==> config.mk <==
export PLATFORM = asap7
export DESIGN_NAME = pc_stack_unit
export DESIGN_NICKNAME = d
export VERILOG_FILES = /design/src/rtl/pc_stack_unit.sv
export SDC_FILE = /design/constraint.sdc
export NUM_CORES = 1
export LEC_CHECK = 0
export BUFFER_PORTS_ARGS = -buffer_cell BUFx2_ASAP7_75t_R
export CORE_MARGIN = 3
export CORE_UTILIZATION = 59
export CORNER = WC
export CTS_CLUSTER_SIZE = 30
export DETAILED_ROUTE_END_ITERATION = 8
export GPL_ROUTABILITY_DRIVEN = 0
export PLACE_DENSITY = 0.88
export SLEW_MARGIN = 20
export SYNTH_ARGS = -nofsm -noshare
export SYNTH_HDL_FRONTEND = slang
export SYNTH_SLANG_ARGS = --single-unit
==> constraint.sdc <==
# times in ps, capacitances in fF
create_clock -name clk -period 1035 [get_ports clk]
set_clock_uncertainty 15 [all_clocks]
set_input_delay 207 -clock clk [delete_from_list [all_inputs] [get_ports clk]]
set_output_delay 207 -clock clk [all_outputs]
set_load 3 [all_outputs]
==> src/rtl/pc_stack_unit.sv <==
// Fetch-stage program counter with relative/absolute updates and a return-address stack.
// One operation per enabled cycle, priority ret > call > jump > sub > add > inc.
module pc_stack_unit #(
   parameter int unsigned      WIDTH        = 16,
   parameter int unsigned      STACK_DEPTH  = 8,
   parameter logic [WIDTH-1:0] RESET_VECTOR = '0,
   parameter logic [WIDTH-1:0] INC_STEP     = WIDTH'(1),
   localparam int unsigned     SP_W         = $clog2(STACK_DEPTH + 1),
   localparam int unsigned     IDX_W        = $clog2(STACK_DEPTH)
) (
   input  logic             clk,
   input  logic             reset,
   input  logic             en,
   input  logic             inc,
   input  logic             add,
   input  logic             sub,
   input  logic             jump,
   input  logic             call,
   input  logic             ret,
   input  logic             clr_err,
   input  logic [WIDTH-1:0] offset,
   input  logic [WIDTH-1:0] target,
   output logic [WIDTH-1:0] pc,
   output logic [SP_W-1:0]  sp,
   output logic             stack_empty,
   output logic             stack_full,
   output logic             overflow_err,
   output logic             underflow_err
);

   typedef enum logic [2:0] {
      OP_NONE, OP_INC, OP_ADD, OP_SUB, OP_JUMP, OP_CALL, OP_RET
   } op_e;

   op_e              op;
   logic [WIDTH-1:0] stack_mem [STACK_DEPTH];
   logic [WIDTH-1:0] ret_addr;
   logic [WIDTH-1:0] next_pc;
   logic [SP_W-1:0]  next_sp;
   logic [IDX_W-1:0] push_idx;
   logic [IDX_W-1:0] pop_idx;
   logic             push;
   logic             ovf_set;
   logic             unf_set;

   assign stack_empty = (sp == '0);
   assign stack_full  = (sp == SP_W'(STACK_DEPTH));
   assign ret_addr    = pc + INC_STEP;
   assign push_idx    = IDX_W'(sp);
   assign pop_idx     = IDX_W'(sp - SP_W'(1));

   always_comb begin
      op = OP_NONE;
      if (ret)       op = OP_RET;
      else if (call) op = OP_CALL;
      else if (jump) op = OP_JUMP;
      else if (sub)  op = OP_SUB;
      else if (add)  op = OP_ADD;
      else if (inc)  op = OP_INC;
   end

   // NOTE: every output of this block gets a default first so no path leaves a latch behind.
   always_comb begin
      next_pc = pc;
      next_sp = sp;
      push    = 1'b0;
      ovf_set = 1'b0;
      unf_set = 1'b0;
      case (op)
         OP_INC:  next_pc = ret_addr;
         OP_ADD:  next_pc = pc + offset;
         OP_SUB:  next_pc = pc - offset;
         OP_JUMP: next_pc = target;
         OP_CALL: begin
            next_pc = target;
            if (stack_full) begin
               ovf_set = 1'b1;
            end else begin
               push    = 1'b1;
               next_sp = sp + SP_W'(1);
            end
         end
         OP_RET: begin
            if (stack_empty) begin
               next_pc = ret_addr;
               unf_set = 1'b1;
            end else begin
               next_pc = stack_mem[pop_idx];
               next_sp = sp - SP_W'(1);
            end
         end
         default: ;
      endcase
   end

   // NOTE: state registers use non-blocking assignments so all of them see pre-edge values.
   always_ff @(posedge clk) begin
      if (reset) begin
         pc            <= RESET_VECTOR;
         sp            <= '0;
         overflow_err  <= 1'b0;
         underflow_err <= 1'b0;
      end else begin
         if (en) begin
            pc <= next_pc;
            sp <= next_sp;
         end
         // A new error outranks a same-cycle clear.
         if (en && ovf_set)    overflow_err  <= 1'b1;
         else if (clr_err)     overflow_err  <= 1'b0;
         if (en && unf_set)    underflow_err <= 1'b1;
         else if (clr_err)     underflow_err <= 1'b0;
      end
   end

   // NOTE: the stack array has no reset; entries at or above sp are never read.
   always_ff @(posedge clk) begin
      if (en && push && !reset) stack_mem[push_idx] <= ret_addr;
   end

endmodule

Word-level counts from Yosys, hierarchy flattened

Memories as Yosys holds them, arrays and structs flattened.
Cells that the tools add are included.

Register bits: 22
Latch bits: 0
Memory bits (writable): 128
Bits in read-only memories: 0
Input port bits: 42
Output and inout port bits: 24
Word-level logic and storage cells: 54
Memories kept: 1

$add $sub $neg: 5
$mul: 0
Div/mod/pow operators: 0
$lt $le $gt $ge: 0
Eq/ne operators: 9
Shift operators: 0
Mux-type cells: 22
Bitwise logic cells: 0
Reduce and logical (&&, ||, !) cells: 13

Memory list:

| memory    | words | bits a word | rd ports | clocked after memory_dff | write ports | line | RTL |
|---|---|---|---|---|---|---|---|
| stack_mem | 8     | 16          | 1        | 0                        | 1           | 36   | `logic [WIDTH-1:0] stack_mem [STACK_DEPTH];` |

Operators by type and width:

| cell                    | number |
|---|---|
| $pmux W16 S5            | 1 |
| $add A16 B1 Y16 const B | 1 |
| $add A16 B16 Y16        | 1 |
| $mux W16                | 1 |
| $sub A16 B16 Y16        | 1 |
| $mux W1                 | 12 |
| $eq A3 B3 Y1 const B    | 3 |
| $mux W3                 | 3 |
| $mux W4                 | 2 |
| $pmux W4 S2             | 1 |
| $eq A3 B2 Y1 const B    | 2 |
| $reduce_bool A2 Y1      | 3 |
| $reduce_bool A5 Y1      | 1 |
| $add A4 B1 Y4 const B   | 1 |
| $eq A4 B4 Y1 const B    | 1 |
| $logic_and A1 B1 Y1     | 4 |
| $logic_not A4 Y1        | 1 |
| $mux W2                 | 2 |
| $ne A2 B2 Y1 const B    | 2 |
| $reduce_and A4 Y1       | 1 |
| $sub A4 B1 Y4 const B   | 1 |
| $eq A3 B1 Y1 const B    | 1 |
| $reduce_and A2 Y1       | 1 |
| $reduce_or A2 Y1        | 1 |
| $logic_not A1 Y1        | 1 |

Logic depth before layout (Yosys ltp)

Gate-level depths: netlist (run 1).

Depth after elaboration: 12
Gate-level depth with buffers: 15
Depth with buffers taken out: 11

Worst setup path before layout (run 1)

Ideal clock, no wire load.

Path kind: input to register
From: input ret
To: register pc[14]
Library setup time: 27.3 ps
Arrival: 851.6 ps
Required time: 992.7 ps
Path slack: 141.1 ps
Cell stages on the path: 15
Path buffers: 4
Cells stage by stage: BUFx3 OR3x1 BUFx3 OR3x1 BUFx3 AND2x2 XNOR2x2 FAx1 OA222x2 OR5x1 AND2x2 AOI211x1 AO21x1 OA211x2 BUFx3

Cells in the longest elaborated chain, start to end: 5
Elaborated cells on any way between the ends: 11
Those cells by class: eq/ne (6); mux (2); reduce/logical (3)

RTL lines:

| element                             | line | RTL |
|---|---|---|
| from (decl)                         | 19   | `input logic ret,` |
| $mux W3 (*)                         | 54   | `if (ret) op = OP_RET;` |
| $eq A3 B3 Y1                        | 69   | `case (op)` |
| $reduce_or A2 Y1 (no source line)   | -    |  |
| $reduce_bool A5 Y1 (no source line) | -    |  |
| $reduce_and A2 Y1 (no source line)  | -    |  |
| to (signal assigned)                | 105  | `pc <= next_pc;` |
| to (decl)                           | 23   | `output logic [WIDTH-1:0] pc,` |

Every way passes the cells marked *; elsewhere a longest branch is shown, timed or not.
A chain may end at the register's enable or synchronous reset.

Final worst setup path (run 1)

From: register pc[0]
To: register pc[15]

Cells in the longest elaborated chain, start to end: 3
Elaborated cells on any way between the ends: 5
Those cells by class: add/sub (3); mux (2)

RTL lines:

| element          | line | RTL |
|---|---|---|
| $add A16 B1 Y16  | 48   | `assign ret_addr = pc + INC_STEP;` |
| $mux W16         | 84   | `if (stack_empty) begin` |
| $pmux W16 S5 (*) | 69   |  |

Marks and branches as above.

==> results.md, run 1 <==
Status:
- The flow ran to the end, and the final reports show no timing, DRC or antenna violations.

Hold path:
- The worst min-delay path class is reg -> reg.

Floorplanning:
- For this design the top-level I/O count stands at between 60 and 70.
- In this run the vertical extent of the chip is 21.43 µm.
- The starting utilization of the core area is 0.6035.
- The die covers 459.2 µm².
- From left edge to right edge, the die measures ~21 µm.
- After floorplanning, the core was sized to cover 232.7 µm².
- The placement row count is 56.

Pwr:
- For this design the ratio of total power to cell area is roughly 3200 mW/mm².
- The static leakage is 1790 nW.
- The worst vdd rail ir drop is between 1.5 and 2 mV.

Clock tree:
- Counting every sink on the clock net gives 150.
- The clock tree buffer depth is 2.
- The clock tree from TritonCTS is done.
- In this run the clock root is driven by a BUFx4_ASAP7_75t_R.
- Buffers inserted to repair hold after CTS numbered 0.
- Gates resized during post-CTS repair numbered 0.
- The maximum level of the CTS H-tree is 4.
- Once the clock tree was built, the setup fixing pass inserted 0 buffers.
- TritonCTS created 17 clock buffers.
- Clock-pin slew was measured on the worst setup and hold paths at 25 ps.
- Clock latency on the worst-skew pair, taken at its later pin, is 126 ps.

Critical path:
- The worst setup slack for register-to-register paths is 247 ps.
- The worst register-to-register path begins at pc[0].
- The arrival time of the worst setup path is between 800 and 900 ps.
- The timing endpoint of the critical path is pc[15].
- The highest-delay cell along the critical path is DFFHQNx1_ASAP7_75t_R.
- In this run the worst path has a maximum fanout of 13.
- The end of the worst register-to-register path is pc[15].
- The setup path with the least slack is of type reg -> reg.
- The number of cells on the worst reg-to-reg path is 9.
- On the worst path, the slowest cell contributes a delay of ~140 ps.
- At the worst endpoint, the required time is 1120 ps.
- The signal on the critical path passes through OR4x1, OR4x1, OR5x1, OR3x1, OR3x1, XNOR2x2, AOI211x1, OA33x2, NAND3x1.
- The startpoint kind of the worst setup timing path is a register.
- The most critical setup path has its startpoint at pc[0].
- STA classifies the critical path endpoint as a register.

STA:
- The number of max-slew violations in the final report is 0.
- After routing, the total negative slack on setup checks comes to 0 ps.
- Dividing the final minimum period by the clock period gives 0.7610.
- The max-slew headroom at the worst pin is 0.1556.
- For this run, the top clock speed supported by timing is between 1000 and 1500 MHz.
- The number of setup violations in the final report is 0.
- The number of hold violations in the final report came to 0.
- The post-layout minimum cycle time is 787.7 ps.
- Setup repair after global routing left no endpoint under its margin.
- The slew at the pin closest to its max-slew limit is 270.2 ps.

Placed design:
- The port buffer count is 65.
- Detailed placement finished with a half-perimeter wire length of 2191 µm.
- Including well taps, the total number of placed cells is 1,277.

Route:
- The routed length per instance is 2.347 µm.
- In the routed design, unresolved DRC markers number 0.
- The total number of vias is approximately 11,000.
- The aggregate routed wire length is 3079 µm.
- The average vias per placed instance is approximately 8.0.
- In this run the remaining antenna-violating nets after routing total 0.
- The first detailed-routing pass ran for 5 iterations.
- The number of DRC violations after detailed-routing iteration 0 is about 290.

Global route:
- Entering global routing, the biggest net connects between 90 and 100 pins.
- The number of global-route vias before repair is 9,453.
- The most utilized layer in the global route result is M2.
- In the global route stage, M3 resource usage came out at 0.1565.
- The first-pass GRT wire length is 4752 µm.
- The residual overflow from global routing is 0.
- The fraction of M4 tracks used by global routing is 0.02001.
- For this run, global-route usage on M2 was measured as 0.1819.
- The global routing usage summed across all routing layers is 0.07847.

Cells and area:
- The final layout contains 1,231 nets.
- Excluding fillers, the count of instances in the completed layout stands at 1,312.
- The share of cells above drive strength 1 is 0.3258.
- Compared with the post-synthesis result, the final layout area differs by 5.586%.
- The number of antenna repair diodes is 0.

Synth:
- The flip-flop and latch count after synthesis is 150.
- When the netlist entered floorplanning its net count stood at 1,222.
- Of the synthesized area, sequential elements account for 0.3115.
- The largest total area in the synthesized netlist belongs to DFFHQNx1_ASAP7_75t_R.
- For this run, asynchronously set or reset flops after synthesis account for 0.
- The mapped netlist covers 140.4 µm².
- Counting every instance in the synthesized netlist gives 1,179.
- The most used flip-flop cell after synthesis is DFFHQNx1_ASAP7_75t_R.
- A synthesized cell averages about 0.12 µm².
- The portion of synthesized cell area occupied by the leading cell type is 0.3115.
- In the post-synthesis netlist, the biggest area contributors are DFFHQNx1_ASAP7_75t_R (31%), AO21x1_ASAP7_75t_R (9.4%), NAND2x1_ASAP7_75t_R (7.0%).
- The count of warnings emitted by yosys is 1.
- After synthesis, the netlist uses 41 different library cells.

Run:
- The total of max-cap violations is 0.
[layer usage]
metal | wire, µm | part of all wire | up-vias
M7 | 0 | 0 | -
M6 | 0 | 0 | 0
M5 | 128 | 0.042 | 2
M4 | 411 | 0.13 | 108
M3 | 1485 | 0.48 | 797
M2 | 1053 | 0.34 | 5585
M1 | - | - | 4046
[power by group]
part	internal [W]	total (W)	switching [W]
clock	0.0000711	0.000125	0.0000533
sequential	0.000178	0.000199	0.0000214
combinational	0.0000795	0.000149	0.0000680
total	0.000328	0.000473	0.000143
[cell type report]
type	count	area (µm²)
Timing Repair Buffer	84	6.459
Inverter	118	5.176
Multi-Input combinational cell	817	84.48
Tap cell	112	3.266
Sequential cell	150	43.78
Fill cell	1169	84.42
Clock inverter	8	0.7727
Clock buffer	23	4.345
[metrics by stage]
stage	utilization	setup slack (ps)	instance area, µm²	hold slack (ps)	power [W]
after floorplan	-	141.1	140.4	79.21	0.0003328
after global placement	0.6128	197.0	142.6	80.84	0.0003482
after detailed placement	0.6128	186.0	142.6	81.26	0.0003505
after CTS	0.6348	253.7	147.7	82.29	0.0004719
after global routing	0.6372	227.4	148.3	84.66	0.0004858
final	0.6372	247.3	148.3	82.15	0.0004726
[worst min-delay path by stage]
stage                           startpoint               end  depth (start not counted)
after global routing       stack_mem[6][2]   stack_mem[6][2]                          2
after global placement     stack_mem[5][7]   stack_mem[5][7]                          2
final                      stack_mem[5][7]   stack_mem[5][7]                          2
after detailed placement   stack_mem[5][7]   stack_mem[5][7]                          2
after floorplan           stack_mem[5][10]  stack_mem[5][10]                          2
after CTS                 stack_mem[6][11]  stack_mem[6][11]                          2
[sequential cells by signal (all words and copies together) (netlist names)]
| name | flops |
|---|---|
| overflow_err | 1 |
| pc | 16 |
| sp | 4 |
| stack_mem | 128 |
| underflow_err | 1 |
[logic make-up after synthesis]
family                     share of synthesized area
AOI/OAI and AO/OA                             0.2756
xor gates and xnor gates                     0.05596
adders and majority gates                   0.005191
buffers and inverters                        0.08700
DFF                                           0.3115
and+or+nand+nor                               0.2647
[Yosys cell counts, types with 4 or more instances]
cell type               n
DFFHQNx1_ASAP7_75t_R  150
OR3x1_ASAP7_75t_R      48
BUFx2_ASAP7_75t_R      84
AO32x1_ASAP7_75t_R      5
INVx1_ASAP7_75t_R     118
MAJx2_ASAP7_75t_R       4
XOR2x2_ASAP7_75t_R      7
OA31x2_ASAP7_75t_R      6
OR4x1_ASAP7_75t_R      17
AOI21x1_ASAP7_75t_R     9
OA21x2_ASAP7_75t_R     38
AOI211x1_ASAP7_75t_R    4
AND4x1_ASAP7_75t_R      9
AO21x1_ASAP7_75t_R    151
AO221x1_ASAP7_75t_R    17
OR2x2_ASAP7_75t_R      18
NAND2x1_ASAP7_75t_R   113
AO222x2_ASAP7_75t_R     4
AND3x1_ASAP7_75t_R     42
NOR3x1_ASAP7_75t_R      5
OA211x2_ASAP7_75t_R    81
NOR2x1_ASAP7_75t_R     95
AND2x2_ASAP7_75t_R     60
OAI21x1_ASAP7_75t_R    13
BUFx3_ASAP7_75t_R       9
XNOR2x2_ASAP7_75t_R    42
[placed cells by master (no fill, tap or decap), types with 13 or more instances in the layout]
master / n
OA21x2_ASAP7_75t_R: 38
AND3x1_ASAP7_75t_R: 42
INVx1_ASAP7_75t_R: 117
DFFHQNx1_ASAP7_75t_R: 148
OA211x2_ASAP7_75t_R: 81
OAI21x1_ASAP7_75t_R: 13
OR3x1_ASAP7_75t_R: 48
OR2x2_ASAP7_75t_R: 18
XNOR2x2_ASAP7_75t_R: 42
BUFx10_ASAP7_75t_R: 17
NAND2x1_ASAP7_75t_R: 113
AO21x1_ASAP7_75t_R: 151
AND2x2_ASAP7_75t_R: 60
AO221x1_ASAP7_75t_R: 17
BUFx2_ASAP7_75t_R: 82
OR4x1_ASAP7_75t_R: 17
NOR2x1_ASAP7_75t_R: 95
[critical path: cells and delay by family (launching register included)]
| family | cells | cell delay [ps] |
|---|---|---|
| xor+xnor | 1 | 67 |
| flops | 1 | 138 |
| compound gates | 2 | 114 |
| simple gates | 6 | 423 |
Power figures use the tool's default switching activity.
==> run 2: changes to the inputs <==
--- a/config.mk
+++ b/config.mk
@@ -5,14 +5,15 @@
 export SDC_FILE = /design/constraint.sdc
 export NUM_CORES = 1
 export LEC_CHECK = 0
+export ABC_AREA = 1
 export BUFFER_PORTS_ARGS = -buffer_cell BUFx2_ASAP7_75t_R
 export CORE_MARGIN = 3
-export CORE_UTILIZATION = 59
+export CORE_UTILIZATION = 56
 export CORNER = WC
 export CTS_CLUSTER_SIZE = 30
 export DETAILED_ROUTE_END_ITERATION = 8
 export GPL_ROUTABILITY_DRIVEN = 0
-export PLACE_DENSITY = 0.88
+export PLACE_DENSITY = 0.87
 export SLEW_MARGIN = 20
 export SYNTH_ARGS = -nofsm -noshare
 export SYNTH_HDL_FRONTEND = slang
==> constraint.sdc (replaced) <==
# times in ps, capacitances in fF
create_clock -name clk -period 650 [get_ports clk]
set_clock_uncertainty 15 [all_clocks]
set_input_delay 130 -clock clk [delete_from_list [all_inputs] [get_ports clk]]
set_output_delay 130 -clock clk [all_outputs]
set_load 3 [all_outputs]
==> results.md, run 2 <==
Status:
- The flow ran to the end, and the final reports show no timing, DRC or antenna violations.

Critical path:
- The largest fanout on the critical path is 10.
- Tracing the worst setup path back leads to its startpoint at pc[3].
- In this design, the stage delay of the slowest critical-path cell is 99 ps.
- The dominant delay contributor by cell family on the critical path is simple AND/OR/NAND/NOR gates.
- The number of cells on the worst reg-to-reg path is 11.
- The highest-delay cell along the critical path is DFFHQNx1_ASAP7_75t_R.
- Traced cell by cell, the critical path runs through INVx1, NAND3x1, NOR3x1, NAND3x1, NOR3x1, NAND3x1, NOR3x1, XOR2x2, NAND2x1, AOI21x1, AOI21x1.
- The arrival time of the worst setup path is 688 ps.
- The startpoint of the most critical register-to-register path is pc[3].
- The endpoint identified for the worst register-to-register timing path is pc[14].
- The startpoint kind of the worst setup timing path is a register.
- The category of the worst setup path capture point is a register.
- The worst path buffer plus inverter count is 1.
- The worst setup path category is reg -> reg.
- Setup slack on the worst reg-to-reg path comes out at approximately 48 ps.
- The data required time at the worst endpoint is 736 ps.
- The total stage count of the critical path is 11.

Synth:
- The cell taking the most area after synthesis is DFFHQNx1_ASAP7_75t_R.
- The count of warnings emitted by yosys is 1.
- After technology mapping, the gate count stands at 1,155.
- Among all flip-flop cells after synthesis, the most frequent one is DFFHQNx1_ASAP7_75t_R.
- Yosys attributes the largest share of cell area to DFFHQNx1_ASAP7_75t_R (32%), AO21x1_ASAP7_75t_R (11%), NOR2x1_ASAP7_75t_R (10%).
- For this run, asynchronously set or reset flops after synthesis account for 0.
- The register area share after synthesis is 0.3155.
- Sorting the synthesized cells by how often they occur yields AO21x1_ASAP7_75t_R (181), NOR2x1_ASAP7_75t_R (159), INVx1_ASAP7_75t_R (156), DFFHQNx1_ASAP7_75t_R (150), NAND2x1_ASAP7_75t_R (58).
- The count of distinct cell types in the synthesized netlist is 39.
- The netlist area before placement is approximately 140 µm².
- The share of synthesized area in the top cell type comes to 0.3155.
- The net count after synthesis is 1,198.
- Counting flops and latches in the post-synthesis netlist gives 150.
- Among all cell types in the netlist, the one instantiated most often is AO21x1_ASAP7_75t_R.
- In this run the mean area of a mapped cell was 0.1200 µm².

Clock tree:
- Clock-pin slew was measured on the worst setup and hold paths at 25 ps.
- The quantity of gates resized following cts is 0.
- The TritonCTS buffer count is 17.
- At the later pin of the worst-skew pair, clock insertion delay measures 125 ps.
- The number of buffers inserted to repair setup after CTS is 0.
- The sink count of the clock tree is 150.
- The tree is rooted in a BUFx4_ASAP7_75t_R.
- The maximum level of the CTS H-tree is 4.
- The clock tree buffer depth is 2.
- Hold repair after CTS inserted 0 buffers.
- The clock tree from TritonCTS is done.

Pwr:
- The worst-case IR drop observed on VDD is 2.179 mV.
- Of the total power, the clock network draws 0.286.
- Summed over all nets, the switching power comes to 0.0002408 W.
- The switching share of power is 0.3141.
- The internal power is 0.0005239 W.
- The share of total power dissipated in combinational logic is 0.308.
- Of the total power, registers draw 0.406.
- Power spread over the standard cell area amounts to approximately 4900 mW/mm².
- For this design the static power due to leakage is 1860 nW.

Hold path:
- The start point of the worst min-delay path is clr_err.
- The worst hold path terminates at underflow_err.
- Counting instances, the worst hold path has a depth of 3.
- The tightest min-delay check is of the in -> reg type.

Cells and area:
- The final instance area is 157.8 µm².
- In the final layout, the registers with the most flip-flops are stack_mem: 128 flops, pc: 16 flops, sp: 4 flops.
- In the layout the commonest cells are AO21x1_ASAP7_75t_R (181), NOR2x1_ASAP7_75t_R (157), INVx1_ASAP7_75t_R (153).
- Ranked by flip-flop count, first place goes to stack_mem.
- The register with the most flip-flops in the layout has 128 of them.
- The number of antenna repair diodes is 0.
- The most common cell after layout, fill and taps aside is AO21x1_ASAP7_75t_R.
- The synthesis-to-finish area growth is 13.85%.
- The number of nets at the end of the flow is 1,336.
- The share of cells above drive strength 1 is 0.2718.

Route:
- The number of DRC violations after detailed-routing iteration 0 is 247.
- Using the TritonRoute via totals, the vias-per-cell ratio works out to 7.375.
- The total number of vias is 10,473.
- The detailed-route DRC error count is 0.
- In this run the remaining antenna-violating nets after routing total 0.
- Dividing the detail-routed wire length by the instance count gives 2.239 µm.
- The aggregate routed wire length is 3180 µm.
- The pre-antenna-repair detailed-routing pass consisted of 4 iterations.

Global route:
- After global routing the overflow that remains totals 0.
- The largest net degree at the start of global routing is 29.
- The first-pass GRT wire length is approximately 5000 µm.
- The number of global-route vias before repair is between 9,000 and 10,000.
- Across every metal layer, demand over resource in global routing totals 0.07962.

STA:
- The slew at the pin closest to its max-slew limit is 206.7 ps.
- The aggregate negative setup slack is 0 ps.
- Static timing analysis puts the maximum clock frequency at 1660 MHz.
- Measured against its own limit, the worst slew margin works out to 0.3542.
- The post-route fraction of the period consumed by the critical path is 0.9269.
- Subtracting the final worst setup slack from the clock period gives 602.5 ps.
- The number of setup violations in the final report is 0.
- Setup repair after global routing left no endpoint under its margin.
- The number of hold violations in the final report is 0.
- The number of max-slew violations in the final report was 0.

Placed design:
- The port buffer count is 65.
- The detailed-placement wirelength estimate is 2472 µm.
- The cell area after placement is 151.5 µm².

Run:
- Max-cap violations in this run came to 0.

Floorplanning:
- The die covers around 470 µm².
- The die span in x is around 22 µm.
- The number of top-level pins is 66.
- The placement row count is 57.
- The standard cell core area is 241.0 µm².
- For this configuration, the core starts out at a cell density of 0.5752.
- The die is 21.73 µm tall.
run 2: cell types whose count changed after synthesis, moves of 29 or more:
| cell | before | now |
|---|---|---|
| NOR2x1_ASAP7_75t_R | 95 | 159 |
| OR3x1_ASAP7_75t_R | 48 | 15 |
| AO21x1_ASAP7_75t_R | 151 | 181 |
| OA211x2_ASAP7_75t_R | 81 | 4 |
| OAI21x1_ASAP7_75t_R | 13 | 44 |
| XNOR2x2_ASAP7_75t_R | 42 | 3 |
| AOI21x1_ASAP7_75t_R | 9 | 54 |
| NAND2x1_ASAP7_75t_R | 113 | 58 |
| INVx1_ASAP7_75t_R | 118 | 156 |
| AND2x2_ASAP7_75t_R | 60 | 31 |
run 2: routing by layer:
layer  track usage  wire length (µm)  vias to the layer above
M1               -                 -                     4108
M2          0.1736              1115                     5617
M3          0.1695              1602                      664
M4         0.01877               346                       84
M5         0.02109               115                        0
M6               0                 0                        0
M7               0                 0                        -
run 2: power by group through the flow:
stage | clock network [W] | registers (W) | logic (W)
detailed placement | 0 | 0.000318 | 0.000233
global route | 0.000226 | 0.000313 | 0.000247
global placement | 0 | 0.000317 | 0.000230
floorplan | 0 | 0.000314 | 0.000193
finish | 0.000219 | 0.000311 | 0.000236
CTS | 0.000219 | 0.000311 | 0.000235
run 2: worst max path at each step:
stage	to	slack [ps]
6_report	pc[14]	48
5_1_grt	stack_mem[0][15]	17
4_1_cts	stack_mem[2][15]	51
3_5_place_dp	pc[10]	-60
3_3_place_gp	pc[8]	-45
2_1_floorplan	pc[10]	-9
run 2: area by class of cell:
| type | count | area, µm² |
|---|---|---|
| tap | 114 | 3.324 |
| timing repair buffer | 179 | 14.06 |
| clock inverter | 8 | 1.429 |
| inverter | 162 | 7.232 |
| sequential | 150 | 43.74 |
| multi-input combinational | 783 | 83.14 |
| clock buffer | 24 | 4.913 |
| fill | 1137 | 83.18 |
run 2: kinds of logic after synthesis:
logic type | Yosys count | share of synthesized area
compound gates | 392 | 0.3077
simple gates | 357 | 0.2498
buf+inv | 222 | 0.08698
flops | 150 | 0.3155
xor+xnor | 33 | 0.03849
fa+ha+maj | 1 | 0.001472
run 2: per-stage QoR:
stage               power [W]  hold WS [ps]  setup slack, ps  cells  utilization
finish              0.0007665         28.79            47.52   1420       0.6549
global route        0.0007854         27.24            17.29   1420       0.6549
CTS                 0.0007646         28.16            50.98   1420       0.6549
detailed placement  0.0005510         80.23           -59.63   1388       0.6286
global placement    0.0005473         79.83           -44.97   1388       0.6286
floorplan           0.0005071         78.76           -9.313   1155            -
run 2: worst register-to-register path, delay by kind of cell (launching register included):
kind / cells / stage delay [ps]
simple gates: 7 / 300
buf+inv: 1 / 32
flops: 1 / 99
compound gates: 2 / 48
xor+xnor: 1 / 85
==> run 3: changes to the inputs <==
--- a/config.mk
+++ b/config.mk
@@ -14,6 +14,7 @@
 export DETAILED_ROUTE_END_ITERATION = 8
 export GPL_ROUTABILITY_DRIVEN = 0
 export PLACE_DENSITY = 0.87
+export REMOVE_ABC_BUFFERS = 1
 export SLEW_MARGIN = 20
 export SYNTH_ARGS = -nofsm -noshare
 export SYNTH_HDL_FRONTEND = slang
==> results.md, run 3 (synthesized netlist as in run 2, its figures left out) <==
Floorplanning:
- The die is 21.73 µm tall.
- The die area is 472.3 µm².
- The starting utilization of the core area is 0.5752.
- The standard cell core area is about 240 µm².
- During I/O placement, the number of pins put on the boundary was 66.
- In this run the horizontal extent of the chip is 21.73 µm.
- The placement row count is 57.

Clock tree:
- The tree is rooted in a BUFx4_ASAP7_75t_R.
- The clock tree buffer depth is 2.
- After clock tree synthesis, the clock-pin slew on the worst setup and hold paths is 24 ps.
- The H-tree generated during clock tree synthesis spans 4 levels.
- The sink count of the clock tree is 150.
- The insertion delay of the later-clocked pin in the worst-skew pair is 124 ps.
- The number of buffers inserted to repair setup after CTS is 0.
- The clock tree from TritonCTS is done.
- The TritonCTS buffer count is 17.

Run:
- The tool flagged a number of max-cap violations equal to 0.

Route:
- In the routed layout, each cell is associated on average with a via count of 7.287.
- The length of routed wiring on M2 is 1071 µm.
- Summed over all layers, the routed wires come to 3086 µm.
- The routed length on M3 is between 1500 and 2000 µm.
- After detailed routing, the M4 layer carries 316 µm of wire.
- After detailed routing, the average wire length per cell comes to 2.167 µm.
- The number of iterations in the first detailed-routing pass is 4.
- The detailed-route DRC error count is 0.
- For this block, the via count after detailed routing is 10,377.
- The final antenna-violating net count is 0.
- The detailed router finished its first iteration with 170 violations.

Cells and area:
- The flip-flop and latch area is 43.74 µm².
- The repair_antennas step left the layout with diodes totalling 0.
- The most common cell after layout, fill and taps aside is AO21x1_ASAP7_75t_R.
- The number of nets at the end of the flow is approximately 1,300.
- In the layout the commonest cells are AO21x1_ASAP7_75t_R (181), NOR2x1_ASAP7_75t_R (159), BUFx2_ASAP7_75t_R (157).
- After filler insertion, the fill cell instance count of the layout stands at 1,148.
- The area occupied by multi-input gates is 82.83 µm².
- The number of flip-flops under the largest register name is 128.
- The area growth from synthesis to layout is 13.55%.
- The utilization after layout is 0.6531.
- The most flop-heavy register is stack_mem.
- The largest registers in the layout are stack_mem: 128 flops, pc: 16 flops, sp: 4 flops.
- The share of cells above drive strength 1 is 0.2695.
- The number of standard cells in the layout, taps in and fillers out is approximately 1,400.

Critical path:
- Along the worst path, the maximum fanout reaches 15.
- The worst setup path is launched from a register.
- STA classifies the critical path endpoint as an output port.
- Counting cells, the worst reg-to-reg path comes to 12.
- The arrival time of the worst setup path is between 400 and 500 ps.
- The worst setup path category is reg -> out.
- The end of the worst register-to-register path is stack_mem[2][15].
- The timing endpoint of the critical path is stack_empty.
- The setup check on the worst reg-to-reg path leaves a slack of 22 ps.
- Tracing the worst setup path back leads to its startpoint at sp[1].
- At the worst endpoint, the required time is around 500 ps.
- The startpoint of the most critical register-to-register path is pc[3].

Global route:
- The first-pass GRT wire length is 4841 µm.
- For this run the aggregate overflow at the end of global routing stands at 0.
- The global routing usage summed across all routing layers is 0.07688.
- The number of global-route vias before repair came to 9,640.
- Entering global routing, the biggest net connects 27 pins.

STA:
- The number of hold violations in the final report is 0.
- The maximum clock frequency is 1572 MHz.
- The number of setup violations in the final report is 0.
- The post-route fraction of the period consumed by the critical path is 0.9785.
- Setup repair after global routing left no endpoint under its margin.
- The number of max-slew violations in the final report came to 0.
- The aggregate negative setup slack is 0 ps.
- The slew at the pin closest to its max-slew limit is 226.2 ps.
- The max-slew headroom at the worst pin is 0.2932.
- The clock period could shrink to 636.0 ps.

Pwr:
- VDD sags by at most approximately 1.9 mV.
- The static leakage is 1873 nW.
- The power per standard cell area is 4872 mW/mm².

Placed design:
- The HPWL after detailed placement is 2369 µm.
- The count of buffers added on input and output ports is between 60 and 70.
- Counting tap cells, the placed design contains a total of 1,392 instances.

Hold path:
- The min-delay analysis places its worst path in the category in -> reg.

Status:
- The flow ran to the end, and the final reports show no timing, DRC or antenna violations.
## run 3: cell types whose count changed in the layout (fill, tap and decap cells not counted), moves of 2 or more
cell,change
BUFx10_ASAP7_75t_R,+3
BUFx2_ASAP7_75t_R,+5
BUFx4f_ASAP7_75t_R,-4
BUFx6f_ASAP7_75t_R,+3
CKINVDCx5p33_ASAP7_75t_R,-2
INVx1_ASAP7_75t_R,+2
INVx2_ASAP7_75t_R,-2
INVx3_ASAP7_75t_R,+2
NOR2x1_ASAP7_75t_R,+2
NOR2x2_ASAP7_75t_R,-2
## run 3: worst min-delay path by stage
stage / end / depth (start not counted) / slack (ps) / start
after CTS: underflow_err / 3 / 29 / clr_err
after detailed placement: underflow_err / 2 / 80 / underflow_err
final: underflow_err / 3 / 33 / clr_err
after floorplan: stack_mem[7][0] / 2 / 79 / stack_mem[7][0]
after global placement: underflow_err / 2 / 80 / underflow_err
after global routing: underflow_err / 3 / 27 / clr_err
## run 3: report_power, final
| part | switching [W] | internal [W] |
|---|---|---|
| logic | 0.000121 | 0.000114 |
| registers | 0.0000280 | 0.000282 |
| clock network | 0.0000840 | 0.000135 |
## run 3: timing repair
action | 4_1_cts | 5_1_grt
endpoints found under the setup margin | 1 | 0
hold buffers | 0 | 0
resized for setup | 1 | 0
## run 3: final cells by class
| type | instances | area share |
|---|---|---|
| clock buffer | 25 | 0.03307 |
| clock inverter | 7 | 0.003798 |
| inverter | 162 | 0.04576 |
| multi-input combinational | 783 | 0.5262 |
| sequential | 150 | 0.2779 |
| tap | 114 | 0.02112 |
| timing repair buffer | 183 | 0.09216 |
## run 3: worst max-delay path: stages, from the launching register on
cell and delay (ps):
DFFHQNx1_ASAP7_75t_R 106, AND2x2_ASAP7_75t_R 76, AND3x1_ASAP7_75t_R 66, BUFx3_ASAP7_75t_R 61, BUFx2_ASAP7_75t_R 52
## run 3: routing by layer
layer | vias to the layer above | global-route usage | part of all wire
M7 | - | 0 | 0
M1 | 4117 | - | -
M2 | 5529 | 0.1678 | 0.35
M6 | 4 | 0 | 0
M4 | 83 | 0.01189 | 0.10
M5 | 4 | 0.02009 | 0.033
M3 | 640 | 0.1683 | 0.52
## run 3: per-stage QoR
| stage | instance area [µm²] | setup slack (ps) | power [W] | hold slack [ps] |
|---|---|---|---|---|
| 6_report | 157.4 | 13.98 | 0.0007669 | 32.79 |
| 3_3_place_gp | 151.6 | -30.24 | 0.0005466 | 80.06 |
| 4_1_cts | 157.4 | 15.71 | 0.0007660 | 29.27 |
| 2_1_floorplan | 133.8 | -97.45 | 0.0005005 | 78.76 |
| 3_5_place_dp | 151.6 | -40.25 | 0.0005503 | 80.49 |
| 5_1_grt | 157.4 | 0.4349 | 0.0007865 | 27.15 |
